--- src/rtl/eth_rx.sv ---
// RGMII receive path: DDR pad capture, preamble/SFD strip, one-byte hold for tlast,
// CRC-32 residue / length / RX_ER checking with bad-frame flag on the last beat.

module eth_rx_iddr (
   input  logic clk,
   input  logic d,
   output logic q1,
   output logic q2
);
   logic rise_r;
   logic fall_r;

   // Same-edge pipelined: both phases of one rxc period appear together on q1/q2
   always_ff @(posedge clk) begin
      rise_r <= d;
      q1     <= rise_r;
      q2     <= fall_r;
   end

   always_ff @(negedge clk) begin
      fall_r <= d;
   end
endmodule

module eth_rx #(
   parameter int MIN_LEN = 64,
   parameter int MAX_LEN = 1518
) (
   input  logic       clk,
   input  logic       rst,
   input  logic       rx_ctl,
   input  logic [3:0] rxd,
   output logic       tvalid,
   output logic [7:0] tdata,
   output logic       tlast,
   output logic       tuser,
   output logic       frame_ok,
   output logic       frame_err
);
   localparam int NUM_LANES = 5;
   localparam int CTL       = 4;

   localparam logic [2:0] S_WAIT_IDLE = 3'd0;
   localparam logic [2:0] S_IDLE      = 3'd1;
   localparam logic [2:0] S_PRE       = 3'd2;
   localparam logic [2:0] S_DATA      = 3'd3;
   localparam logic [2:0] S_DROP      = 3'd4;

   localparam logic [31:0] CRC_INIT    = 32'hFFFF_FFFF;
   localparam logic [31:0] CRC_RESIDUE = 32'hDEBB_20E3;

   logic [NUM_LANES-1:0] pad;
   logic [NUM_LANES-1:0] q_rise;
   logic [NUM_LANES-1:0] q_fall;

   assign pad = {rx_ctl, rxd};

   eth_rx_iddr u_iddr [NUM_LANES-1:0] (
      .clk (clk),
      .d   (pad),
      .q1  (q_rise),
      .q2  (q_fall)
   );

   // rx byte stage; left out of reset so the FSM sees live pad data right after rst
   logic [7:0] rb_byte;
   logic       rb_dv;
   logic       rb_er;

   always_ff @(posedge clk) begin
      rb_byte <= {q_fall[3:0], q_rise[3:0]};
      rb_dv   <= q_rise[CTL];
      rb_er   <= q_rise[CTL] ^ q_fall[CTL];
   end

   function automatic logic [31:0] crc_next(input logic [31:0] c, input logic [7:0] b);
      logic [31:0] r;
      r = c ^ {24'h0, b};
      for (int i = 0; i < 8; i++)
         r = r[0] ? ((r >> 1) ^ 32'hEDB8_8320) : (r >> 1);
      return r;
   endfunction

   logic [2:0]  state;
   logic [15:0] len;
   logic [31:0] crc;
   logic        er_seen;
   logic [7:0]  hold;
   logic        hold_vld;
   logic        bad;

   assign bad = (crc != CRC_RESIDUE) | (len < 16'(MIN_LEN)) | er_seen;

   always_ff @(posedge clk) begin
      if (rst) begin
         state     <= S_WAIT_IDLE;
         len       <= '0;
         crc       <= CRC_INIT;
         er_seen   <= 1'b0;
         hold      <= '0;
         hold_vld  <= 1'b0;
         tvalid    <= 1'b0;
         tdata     <= '0;
         tlast     <= 1'b0;
         tuser     <= 1'b0;
         frame_ok  <= 1'b0;
         frame_err <= 1'b0;
      end else begin
         tvalid    <= 1'b0;
         tdata     <= '0;
         tlast     <= 1'b0;
         tuser     <= 1'b0;
         frame_ok  <= 1'b0;
         frame_err <= 1'b0;

         case (state)
            S_WAIT_IDLE: begin
               if (!rb_dv) state <= S_IDLE;
            end

            S_IDLE, S_PRE: begin
               if (!rb_dv)
                  state <= S_IDLE;
               else if (rb_byte == 8'h55)
                  state <= S_PRE;
               else if (rb_byte == 8'hD5) begin
                  state    <= S_DATA;
                  len      <= '0;
                  crc      <= CRC_INIT;
                  er_seen  <= 1'b0;
                  hold_vld <= 1'b0;
               end else
                  state <= S_DROP;
            end

            S_DATA: begin
               if (rb_dv) begin
                  if (hold_vld) begin
                     tvalid <= 1'b1;
                     tdata  <= hold;
                  end
                  // A byte beyond MAX_LEN turns the held MAX_LEN-th byte into a bad last beat
                  if (hold_vld && len == 16'(MAX_LEN)) begin
                     tlast     <= 1'b1;
                     tuser     <= 1'b1;
                     frame_err <= 1'b1;
                     hold_vld  <= 1'b0;
                     state     <= S_DROP;
                  end else begin
                     hold     <= rb_byte;
                     hold_vld <= 1'b1;
                     len      <= len + 16'd1;
                     crc      <= crc_next(crc, rb_byte);
                     er_seen  <= er_seen | rb_er;
                  end
               end else begin
                  hold_vld <= 1'b0;
                  state    <= S_IDLE;
                  if (hold_vld) begin
                     tvalid    <= 1'b1;
                     tdata     <= hold;
                     tlast     <= 1'b1;
                     tuser     <= bad;
                     frame_ok  <= ~bad;
                     frame_err <= bad;
                  end else
                     frame_err <= 1'b1;
               end
            end

            S_DROP: begin
               if (!rb_dv) state <= S_IDLE;
            end

            default: state <= S_WAIT_IDLE;
         endcase
      end
   end
endmodule

--- config.mk ---
export PLATFORM = asap7
export DESIGN_NAME = eth_rx
export DESIGN_NICKNAME = d
export VERILOG_FILES = /design/src/rtl/eth_rx.sv
export SDC_FILE = /design/constraint.sdc
export NUM_CORES = 1
export LEC_CHECK = 0
export ABC_AREA = 1
export BUFFER_PORTS_ARGS = -buffer_cell BUFx2_ASAP7_75t_R
export CAP_MARGIN = 20
export CELL_PAD_IN_SITES_DETAIL_PLACEMENT = 0
export CELL_PAD_IN_SITES_GLOBAL_PLACEMENT = 1
export CORE_ASPECT_RATIO = 0.8
export CORE_MARGIN = 1
export CORE_UTILIZATION = 24
export CORNER = TC
export DETAILED_ROUTE_END_ITERATION = 6
export MAX_ROUTING_LAYER = M5
export PLACE_DENSITY = 0.46
export SYNTH_ARGS = -nofsm -noshare
export SYNTH_HDL_FRONTEND = slang
export SYNTH_HIERARCHICAL = 1
export SYNTH_MINIMUM_KEEP_SIZE = 0
export SYNTH_SLANG_ARGS = --single-unit
--- constraint.sdc ---
# times in ps, capacitances in fF
create_clock -name clk -period 521 [get_ports clk]
set_clock_uncertainty 15 [all_clocks]
set_input_delay 130.25 -clock clk [delete_from_list [all_inputs] [get_ports clk]]
set_output_delay 130.25 -clock clk [all_outputs]
set_load 2 [all_outputs]
After elaboration in Yosys (flattened, before gate mapping):

Cells that the tools add are included.

* flip-flop bits (word level): 104
* bits in latches: 0
* memory bits (writable): 0
* bits in read-only memories: 0
* input bits: 7
* output and inout port bits: 13
* word-level logic and storage cells: 124
* memories: 0

* $add $sub $neg: 1
* $mul: 0
* div/mod/pow operators: 0
* $lt $le $gt $ge: 1
* equality and inequality tests: 15
* shifts and indexed selects: 0
* multiplexer cells: 43
* bitwise logic cells: 17
* reductions and logical operators: 12

Operators with widths (number)
* 32-bit 2-to-1 mux: 13
* 13-bit NOT with 14-bit output: 8
* 16-bit 2-to-1 mux: 5
* 32-bit one-hot mux with 2 select lines: 1
* 32-bit != test (second input constant): 1
* 16-bit one-hot mux with 2 select lines: 1
* 32-bit by 8-bit bitwise XOR with 32-bit output: 1
* 3-bit 2-to-1 mux: 6
* 16-bit by 1-bit adder with 16-bit output (second input constant): 1
* 16-bit by 11-bit == test with 1-bit output (second input constant): 1
* 16-bit by 7-bit less-than comparator with 1-bit output (second input constant): 1
* 1-bit 2-to-1 mux: 14
* 2-bit != test (second input constant): 6
* 3-bit one-hot mux with 3 select lines: 1
* 8-bit by 7-bit == test with 1-bit output (second input constant): 1
* 8-bit == test (second input constant): 1
* 3-bit by 2-bit == test with 1-bit output (second input constant): 2
* 6-bit AND reduction: 1
* 2-bit OR reduction: 3
* 1-bit NOT: 4
* 1-bit one-hot mux with 2 select lines: 2
* 4-bit AND reduction: 1
* 4-bit OR reduction: 1
* 3-bit by 1-bit == test with 1-bit output (second input constant): 1
* other kinds (10): 12

Logic depth before layout (Yosys ltp):

Gate-level depths: netlist of the first run.

* depth after elaboration: 20
* depth in mapped cells: 10
* gate-level depth less buffers: 9

Hierarchy:

Netlist of the first run, hierarchy kept.

By module, submodules not included
* eth_rx: times used 1, cells each 569, area an instance 74.970 um2, seq. area each 24.494 um2
* eth_rx_iddr: times used 5, cells each 8, area an instance 1.458 um2, seq. area each 1.166 um2

==> results of run 1 <==
[Yosys cell counts, drive strengths merged, types with 5 or more instances]
library cell | count | area, sq um
AOI22 | 23 | 3.35
DFFLQN | 5 | 1.46
AO21 | 17 | 1.49
OA21 | 9 | 0.919
XOR2 | 60 | 9.65
NOR2 | 52 | 4.90
AND2 | 17 | 1.49
NAND3 | 7 | 1.39
DFFHQN | 99 | 28.9
OAI21 | 17 | 1.98
INV | 95 | 4.86
AOI21 | 49 | 5.72
OR4 | 8 | 0.816
BUF | 17 | 1.88
XNOR2 | 11 | 1.76
OR3 | 5 | 0.437
NAND2 | 79 | 7.14
AND3 | 22 | 1.92
AND4 | 7 | 0.714
[cell families (layout without fill, tap and decap cells)]
kind of cell    Yosys count  after routing
compound gates          120            120
simple gates            202            202
flops                   104            104
xor+xnor                 71             71
buf+inv                 112            132
[state kept, by name, indices dropped and copies added, names as in the netlist]
signal and cells:
u_iddr/q1 5, len 16, er_seen 1, u_iddr/rise_r 5, rb_dv 1, u_iddr/q2 5
frame_err 1, hold_vld 1, crc 32, rb_byte 8, tlast 1, frame_ok 1
tuser 1, tvalid 1, state 3, rb_er 1, u_iddr/fall_r 5, tdata 8
hold 8
[worst max-delay path by stage]
stage	slack [ps]	to	cells after the start	start
6_report	153	crc[13]$_SDFFE_PP1P_	8	len[11]$_SDFFE_PP0P_
5_1_grt	136	crc[13]$_SDFFE_PP1P_	8	len[11]$_SDFFE_PP0P_
4_1_cts	152	state[1]$_SDFFE_PP0P_	8	len[11]$_SDFFE_PP0P_
3_5_place_dp	87	u_iddr[3]/fall_r$_DFF_N_	1	rxd[3]
3_3_place_gp	87	u_iddr[3]/fall_r$_DFF_N_	1	rxd[3]
2_1_floorplan	106	u_iddr[0]/fall_r$_DFF_N_	0	rxd[0]
[metal layers]
metal / wire length, um / share of wire, % / global-route usage (%) / vias up
M7: 0 / 0 / - / -
M6: 0 / 0 / - / 0
M5: 20 / 1.2 / 1.02 / 0
M4: 61 / 3.7 / 1.34 / 16
M3: 687 / 42 / 8.22 / 99
M2: 886 / 54 / 13.6 / 2659
M1: - / - / - / 1960
[power groups by stage]
| stage | sequential [mW] | clock (mW) | combinational (mW) |
|---|---|---|---|
| after floorplan | 0.248 | 0 | 0.0524 |
| after global routing | 0.239 | 0.149 | 0.0593 |
| after detailed placement | 0.249 | 0 | 0.0570 |
| final | 0.239 | 0.138 | 0.0570 |
| after CTS | 0.239 | 0.142 | 0.0573 |
| after global placement | 0.249 | 0 | 0.0569 |
[worst max-delay path, delay by kind of cell (launching register included)]
kind                   cells  cell delay, ps
AND/OR/NAND/NOR            4              89
flip-flops                 1              77
AO/OA/AOI/OAI              2              62
buffers and inverters      2             107
[metrics by stage]
stage                     instances  util, %  total power, mW
after CTS                       751     25.7            0.438
after floorplan                 609        -            0.300
final                           751     25.7            0.433
after global placement          735     25.2            0.306
after global routing            751     25.7            0.447
after detailed placement        735     25.2            0.306
[area by class of cell]
cell class | instances | share of cell area, %
clock inverter | 1 | 0.117
timing repair buffer | 21 | 1.79
multi-input combinational | 393 | 51.8
inverter | 95 | 5.56
clock buffer | 15 | 1.90
tap | 122 | 4.08
sequential | 104 | 34.8
==> flow_summary.json, run 1 <==
{
  "post-cts-setup-buffers": 0,
  "yosysUniqueCellTypes": 35,
  "fin_nets": 631,
  "timing.rr.end": "crc[13]$_SDFFE_PP1P_",
  "final_common_cell": "DFFHQNx1",
  "yosys.area_share.xor_xnor_pct": 13.9,
  "final_cell_mix": "99 x DFFHQNx1, 75 x NAND2x1, 70 x INVx1",
  "cts_buffers": 9,
  "hold_buffers": 0,
  "min_path_cells": 1,
  "yosys_warnings": 37,
  "path_clk_slew_ps": 32,
  "clock_sinks": 104,
  "swShare_pct": 26.3,
  "synth_comb_area_leader": "simple AND/OR/NAND/NOR gates",
  "whs_ps": 25.7,
  "power_frac_comb_pct": 13.1,
  "via_per_inst": 6.30,
  "min_from": "u_iddr[3]/q2$_DFF_P_",
  "fmax_mhz": 2720,
  "regArea_sq_um": 30.3,
  "drive_gt1_share_pct": 27.0,
  "irDropWorstVdd_uv": 1250,
  "clockBufferDepth": 2,
  "syn-num-nets": 616,
  "dieArea_sq_um": 421,
  "setup_viol_count_final": 0,
  "track_usage_pct": 6.39,
  "synth_compound_area_share_pct": 17.3,
  "port_buffers": 19,
  "avgSynthCellArea_sq_um": 0.135,
  "arrival_ps": 414,
  "initial_core_util_pct": 24.2,
  "cts-resized-gates": 0,
  "ios": 20,
  "reg2regPathDepth": 8,
  "seq_area_frac_synth_pct": 36.9,
  "status": "finished, final reports clean",
  "diodes": 0,
  "area_growth_pct": 6.08,
  "fin_area_sq_um": 87.3,
  "cp-end-kind": "register",
  "grt_pass1_vias": 4423,
  "root_buffer": "BUFx4",
  "slowest_stage": "DFFHQNx1",
  "cp_cell_sequence": "INVx1 -> NOR2x1 -> NAND2x1 -> NOR3x1 -> AOI21x1 -> NAND3x1 -> INVx2 -> AOI22x1",
  "required_ps": 567,
  "wirelength_um": 1660,
  "p_sw_uw": 114,
  "h-tree-depth": 3,
  "ys_ff_latch": 104,
  "vias": 4734,
  "core_area_sq_um": 340,
  "hp-class": "register to register",
  "synthSimpleGateAreaFrac_pct": 23.8,
  "netlist_area_sq_um": 82.3,
  "maxCapViolCount": 0,
  "postPlaceCellArea_sq_um": 85.5,
  "p_leak_nw": 71.9,
  "r2r_start": "len[11]$_SDFFE_PP0P_",
  "grt_overflow": 0,
  "cts_tree": "built",
  "finalWeightedCongestion": 0.597,
  "crit_type": "register to register",
  "grt_max_degree": 32,
  "place_hpwl_um": 1210,
  "min_period_over_period_pct": 70.6,
  "worst_pin_slew_ps": 135,
  "wl_per_cell_um": 2.20,
  "drtAntennaViolNets": 0,
  "critPathMaxStageDelay_ps": 77,
  "synth_cells": 609,
  "setup_ws_ps": 153,
  "dr.pass1.iters": 3,
  "slew_viol_final": 0,
  "start_kind": "register",
  "tns_ps": 0,
  "multi_input_area_sq_um": 45.2,
  "period_minus_slack_ps": 368,
  "synth-main-ff-cell": "DFFHQNx1",
  "rows": 61,
  "drc": 0,
  "regToRegSetupSlack_ps": 153,
  "finalHoldViolCount": 0,
  "rsz0062_at_grt": "false",
  "critPathMaxFanout": 23,
  "internal_power_uw": 319,
  "num-fill-cells": 1484,
  "hold_path_end": "rb_byte[7]$_DFF_P_",
  "clkLatencyLatePin_ps": 69,
  "power.density_nw_per_um2": 4970,
  "fp.dieH_um": 18.6,
  "grt_pass1_wl_um": 2510,
  "synth_async_sr_flop_share_pct": 0,
  "pre_cts_slack_ps": 86.9,
  "fp.dieW_um": 22.7,
  "pwr-share-clk_pct": 31.8,
  "synth_fa_ha_area_share_pct": 0,
  "seqPwrFrac_pct": 55.1,
  "drt_iter0_drc": 71,
  "slew_headroom_pct": 57.8
}
Power figures use the tool's default switching activity.
==> run 2: changes to the inputs <==
- PLACE_DENSITY: 0.46 -> 0.48
- clock period: 521 -> 328 ps (I/O delays scaled with it)
==> flow_summary.json, run 2 (synthesis gave the netlist of run 1 again) <==
{
  "via_per_inst": 6.18,
  "grt_max_degree": 32,
  "fp.dieW_um": 22.7,
  "finalPower_uw": 735,
  "num-fill-cells": 1513,
  "final_common_cell": "DFFHQNx1",
  "port_buffers": 19,
  "initial_core_util_pct": 24.2,
  "dr.pass1.iters": 2,
  "fin_area_sq_um": 92.0,
  "power.density_nw_per_um2": 7980,
  "cts_tree": "built",
  "period_minus_slack_ps": 312,
  "place_hpwl_um": 1290,
  "slew_viol_final": 0,
  "ios": 20,
  "p_leak_nw": 80.7,
  "setup_viol_count_final": 0,
  "drc": 0,
  "finalHoldViolCount": 0,
  "maxCapViolCount": 0,
  "fp.dieH_um": 18.6,
  "track_usage_pct": 6.49,
  "wirelength_um": 1680,
  "rows": 61,
  "min_period_over_period_pct": 95.2,
  "cp-end-kind": "register",
  "root_buffer": "BUFx4",
  "pre_cts_slack_ps": 10.4,
  "postPlaceCellArea_sq_um": 88.8,
  "crit_type": "register to register",
  "rsz0062_at_grt": "false",
  "setup_ws_ps": 15.6,
  "path_clk_slew_ps": 34,
  "hp-class": "primary input to register",
  "start_kind": "register",
  "dieArea_sq_um": 421,
  "worst_pin_slew_ps": 129,
  "wl_per_cell_um": 2.11,
  "whs_ps": 12.5,
  "irDropWorstVdd_uv": 2530,
  "cts_buffers": 9,
  "top_regs": "crc x32, len x16",
  "fin_nets": 674,
  "status": "finished, final reports clean",
  "slew_headroom_pct": 59.6,
  "finalWeightedCongestion": 0.613,
  "final_cell_mix": "96 x DFFHQNx1, 75 x NAND2x1, 70 x INVx1",
  "clock_sinks": 104,
  "required_ps": 367,
  "tns_ps": 0,
  "drt_iter0_drc": 68,
  "diodes": 0,
  "core_area_sq_um": 340,
  "grt_pass1_wl_um": 2570,
  "vias": 4905,
  "drive_gt1_share_pct": 32.1,
  "critPathMaxFanout": 25,
  "grt_overflow": 0,
  "largest_register_ff_count": 32,
  "clockBufferDepth": 2,
  "fmax_mhz": 3200,
  "max_flop_register": "crc",
  "grt_pass1_vias": 4593,
  "arrival_ps": 351,
  "clkLatencyLatePin_ps": 71,
  "area_growth_pct": 11.9,
  "drtAntennaViolNets": 0,
  "h-tree-depth": 3
}
==> run 2: final timing paths <==
check | slack (ps) | depth (start not counted) | endpoint | from
setup / recovery | 16 | 8 | crc[2]$_SDFFE_PP1P_ | len[6]$_SDFFE_PP0P_
setup reg to reg | 16 | 8 | crc[2]$_SDFFE_PP1P_ | len[6]$_SDFFE_PP0P_
hold reg to reg | 30 | 1 | u_iddr[4]/q1$_DFF_P_ | u_iddr[4]/rise_r$_DFF_P_
hold / removal | 12 | 2 | u_iddr[0]/rise_r$_DFF_P_ | rxd[0]
==> run 2: worst max-delay path, cell delays in order (launching register included) <==
cell,delay [ps]
DFFHQNx1,74
NOR2x2,25
NAND2x1,21
NOR2x2,19
NAND3x2,19
NOR2x2,20
OAI21x1,29
INVx5,34
AOI22x1,27
==> run 2: metal layers <==
layer | track usage (%) | routed length [um] | share of wire (%) | up-vias
M1 | - | - | - | 2046
M2 | 13.5 | 868 | 52 | 2726
M6 | - | 0 | 0 | 0
M3 | 8.52 | 703 | 42 | 121
M5 | 1.08 | 22 | 1.3 | 0
M4 | 1.41 | 81 | 4.8 | 12
M7 | - | 0 | 0 | -
==> run 2: area by class of cell <==
class	count	area [sq um]	area share (%)
repair buffers	64	5.60	6.08
clock buffers	11	1.79	1.95
inverters	95	4.86	5.27
clock inverters	5	0.671	0.729
multi-input cells	393	45.2	49.1
well taps	122	3.56	3.87
flip-flops and latches	104	30.4	33.0
==> run 2: where the power goes <==
group | switching (mW) | leakage, nW | internal [mW]
sequential | 0.00515 | 23.0 | 0.373
combinational | 0.0494 | 54.6 | 0.0482
clock | 0.139 | 3.13 | 0.120
total | 0.194 | 80.7 | 0.541
==> run 2: metrics by stage <==
| step | instances | utilization (%) |
|---|---|---|
| floorplan | 609 | - |
| global placement | 769 | 26.1 |
| detailed placement | 769 | 26.1 |
| CTS | 790 | 27.0 |
| global route | 794 | 27.1 |
| finish | 794 | 27.1 |
==> run 2: timing repair <==
| item | CTS | global route |
|---|---|---|
| endpoints found under the setup margin | 0 | 17 |
| endpoints found under the hold margin | 5 | 0 |
| setup buffers | 0 | 4 |
| resized for setup | 0 | 3 |
| hold buffers | 5 | 0 |
==> run 3: changes to the inputs <==
--- a/config.mk
+++ b/config.mk
@@ -14,3 +14,3 @@
 export CORE_MARGIN = 1
-export CORE_UTILIZATION = 24
+export CORE_UTILIZATION = 46
 export CORNER = TC
@@ -18,3 +18,3 @@
 export MAX_ROUTING_LAYER = M5
-export PLACE_DENSITY = 0.48
+export PLACE_DENSITY = 0.79
 export SYNTH_ARGS = -nofsm -noshare
==> constraint.sdc (replaced) <==
# times in ps, capacitances in fF
create_clock -name clk -period 328 [get_ports clk]
set_clock_uncertainty 15 [all_clocks]
set_input_delay 16.4 -clock clk [delete_from_list [all_inputs] [get_ports clk]]
set_output_delay 16.4 -clock clk [all_outputs]
set_load 2 [all_outputs]
==> flow_summary.json, run 3 (synthesis gave the netlist of run 1 again) <==
{
  "clkLatencyLatePin_ps": 73,
  "maxCapViolCount": 0,
  "grt_pass1_wl_um": 2320,
  "reg2regPathDepth": 10,
  "path_clk_slew_ps": 34,
  "min_from": "rst",
  "setup_viol_count_final": 0,
  "seqPwrFrac_pct": 51.5,
  "fmax_mhz": 3160,
  "wirelength_um": 1430,
  "cts_buffers": 9,
  "pre_cts_slack_ps": 11.9,
  "final_cells": 773,
  "period_minus_slack_ps": 316,
  "fin_nets": 687,
  "crit_type": "register to register",
  "hp-class": "primary input to register",
  "wl_per_cell_um": 1.85,
  "min_path_cells": 4,
  "via_per_inst": 6.54,
  "hold_path_end": "len[7]$_SDFFE_PP0P_",
  "clockBufferDepth": 2,
  "area_growth_pct": 12.3,
  "min_period_over_period_pct": 96.4,
  "h-tree-depth": 3,
  "pwr-share-clk_pct": 35.1,
  "track_usage_pct": 10.1,
  "port_buffers": 19,
  "rows": 44,
  "worst_pin_slew_ps": 122,
  "power_frac_comb_pct": 13.4,
  "top_regs": "crc x32, len x16",
  "place_hpwl_um": 1080,
  "tns_ps": 0,
  "status": "finished, final reports clean",
  "regToRegSetupSlack_ps": 12,
  "slew_headroom_pct": 61.8,
  "wl_m3_um": 652,
  "cts_tree": "built",
  "grt_max_degree": 32,
  "r2r_start": "rb_byte[5]$_DFF_P_",
  "p_leak_nw": 80.0,
  "cpMostUsedCell": "NAND2x1",
  "core_area_sq_um": 177,
  "wl_m2_um": 665,
  "route.m4.wl_um": 98,
  "power.density_nw_per_um2": 7950,
  "start_kind": "register",
  "drive_gt1_share_pct": 33.1,
  "initial_core_util_pct": 46.5,
  "diodes": 0,
  "clock_sinks": 104,
  "largest_register_ff_count": 32,
  "fp.dieH_um": 14.0,
  "swShare_pct": 27.8,
  "dieArea_sq_um": 237,
  "dr.pass1.iters": 4,
  "max_flop_register": "crc",
  "grt_overflow": 0,
  "grt_pass1_vias": 4663,
  "drc": 0,
  "irDropWorstVdd_uv": 3280,
  "internal_power_uw": 530,
  "required_ps": 367,
  "fp.dieW_um": 17.0,
  "final_common_cell": "DFFHQNx1",
  "arrival_ps": 355,
  "cp_cell_sequence": "INVx1 -> NOR2x1 -> NAND2x1 -> OAI21x1 -> NAND3x2 -> INVx2 -> NAND2x2 -> BUFx4f -> NAND2x1 -> AOI21x1",
  "p_sw_uw": 204,
  "critPathMaxStageDelay_ps": 64,
  "finalHoldViolCount": 0,
  "setup_ws_ps": 11.7,
  "drtAntennaViolNets": 0,
  "root_buffer": "BUFx4",
  "cp-end-kind": "register",
  "ios": 20,
  "slowest_stage": "DFFHQNx1",
  "vias": 5054,
  "dp_cells": 728,
  "slew_viol_final": 0,
  "finalWeightedCongestion": 0.610,
  "rsz0062_at_grt": "false",
  "timing.rr.end": "len[15]$_SDFFE_PP0P_",
  "critPathMaxFanout": 8,
  "final_cell_mix": "98 x DFFHQNx1, 75 x NAND2x1, 70 x INVx1",
  "drt_iter0_drc": 84
}
## run 3: area by class of cell
class,instances,area [sq um]
well taps,88,2.57
clock buffers,11,1.56
multi-input cells,393,45.2
fillers,869,84.7
clock inverters,5,1.69
flip-flops and latches,104,30.3
repair buffers,77,6.20
inverters,95,4.86
## run 3: power groups by stage
| stage | registers (mW) | logic, mW | clock network [mW] |
|---|---|---|---|
| after floorplan | 0.393 | 0.0833 | 0 |
| after global placement | 0.394 | 0.0918 | 0 |
| after detailed placement | 0.394 | 0.0923 | 0 |
| after CTS | 0.378 | 0.0980 | 0.261 |
| after global routing | 0.379 | 0.102 | 0.272 |
| final | 0.378 | 0.0984 | 0.258 |
## run 3: worst max-delay path by stage
stage                    startpoint                   end  depth (start not counted)  slack [ps]
2_1_floorplan  len[11]$_SDFFE_PP0P_  hold[2]$_SDFFE_PP0P_                          9          19
3_3_place_gp     rb_byte[1]$_DFF_P_  crc[20]$_SDFFE_PP1P_                          9          13
3_5_place_dp     rb_byte[0]$_DFF_P_  crc[20]$_SDFFE_PP1P_                          9          12
4_1_cts          rb_byte[0]$_DFF_P_  len[13]$_SDFFE_PP0P_                          9           8
5_1_grt          rb_byte[5]$_DFF_P_  len[12]$_SDFFE_PP0P_                         10           2
6_report         rb_byte[5]$_DFF_P_  len[15]$_SDFFE_PP0P_                         10          12
## run 3: timing repair
| action | 4_1_cts | 5_1_grt |
|---|---|---|
| hold buffers | 28 | 0 |
| setup buffers | 0 | 1 |
| gates resized for setup | 0 | 2 |
| endpoints found under the setup margin | 0 | 13 |
| hold endpoints to repair | 25 | 0 |
## run 3: metrics by stage
stage	hold slack, ps	area, sq um	util [%]	power (mW)
2_1_floorplan	-9.21	82.3	-	0.477
3_3_place_gp	8.47	87.0	49.1	0.486
3_5_place_dp	8.61	87.0	49.1	0.487
4_1_cts	7.72	92.3	52.1	0.738
5_1_grt	7.10	92.4	52.2	0.753
6_report	6.63	92.4	52.2	0.734
## run 3: critical path: cells and delay by family (launching register included)
family / cells / cell delay [ps]
buffers and inverters: 3 / 77
and+or+nand+nor: 5 / 108
DFF: 1 / 64
AOI/OAI and AO/OA: 2 / 33
## run 3: layer usage
metal / part of all wire [%] / GRT usage (%) / vias up
M3: 46 / 14.2 / 188
M1: - / - / 2071
M2: 47 / 19.9 / 2781
M6: 0 / - / 0
M4: 6.9 / 2.57 / 14
M5: 0.84 / 1.21 / 0
M7: 0 / - / -
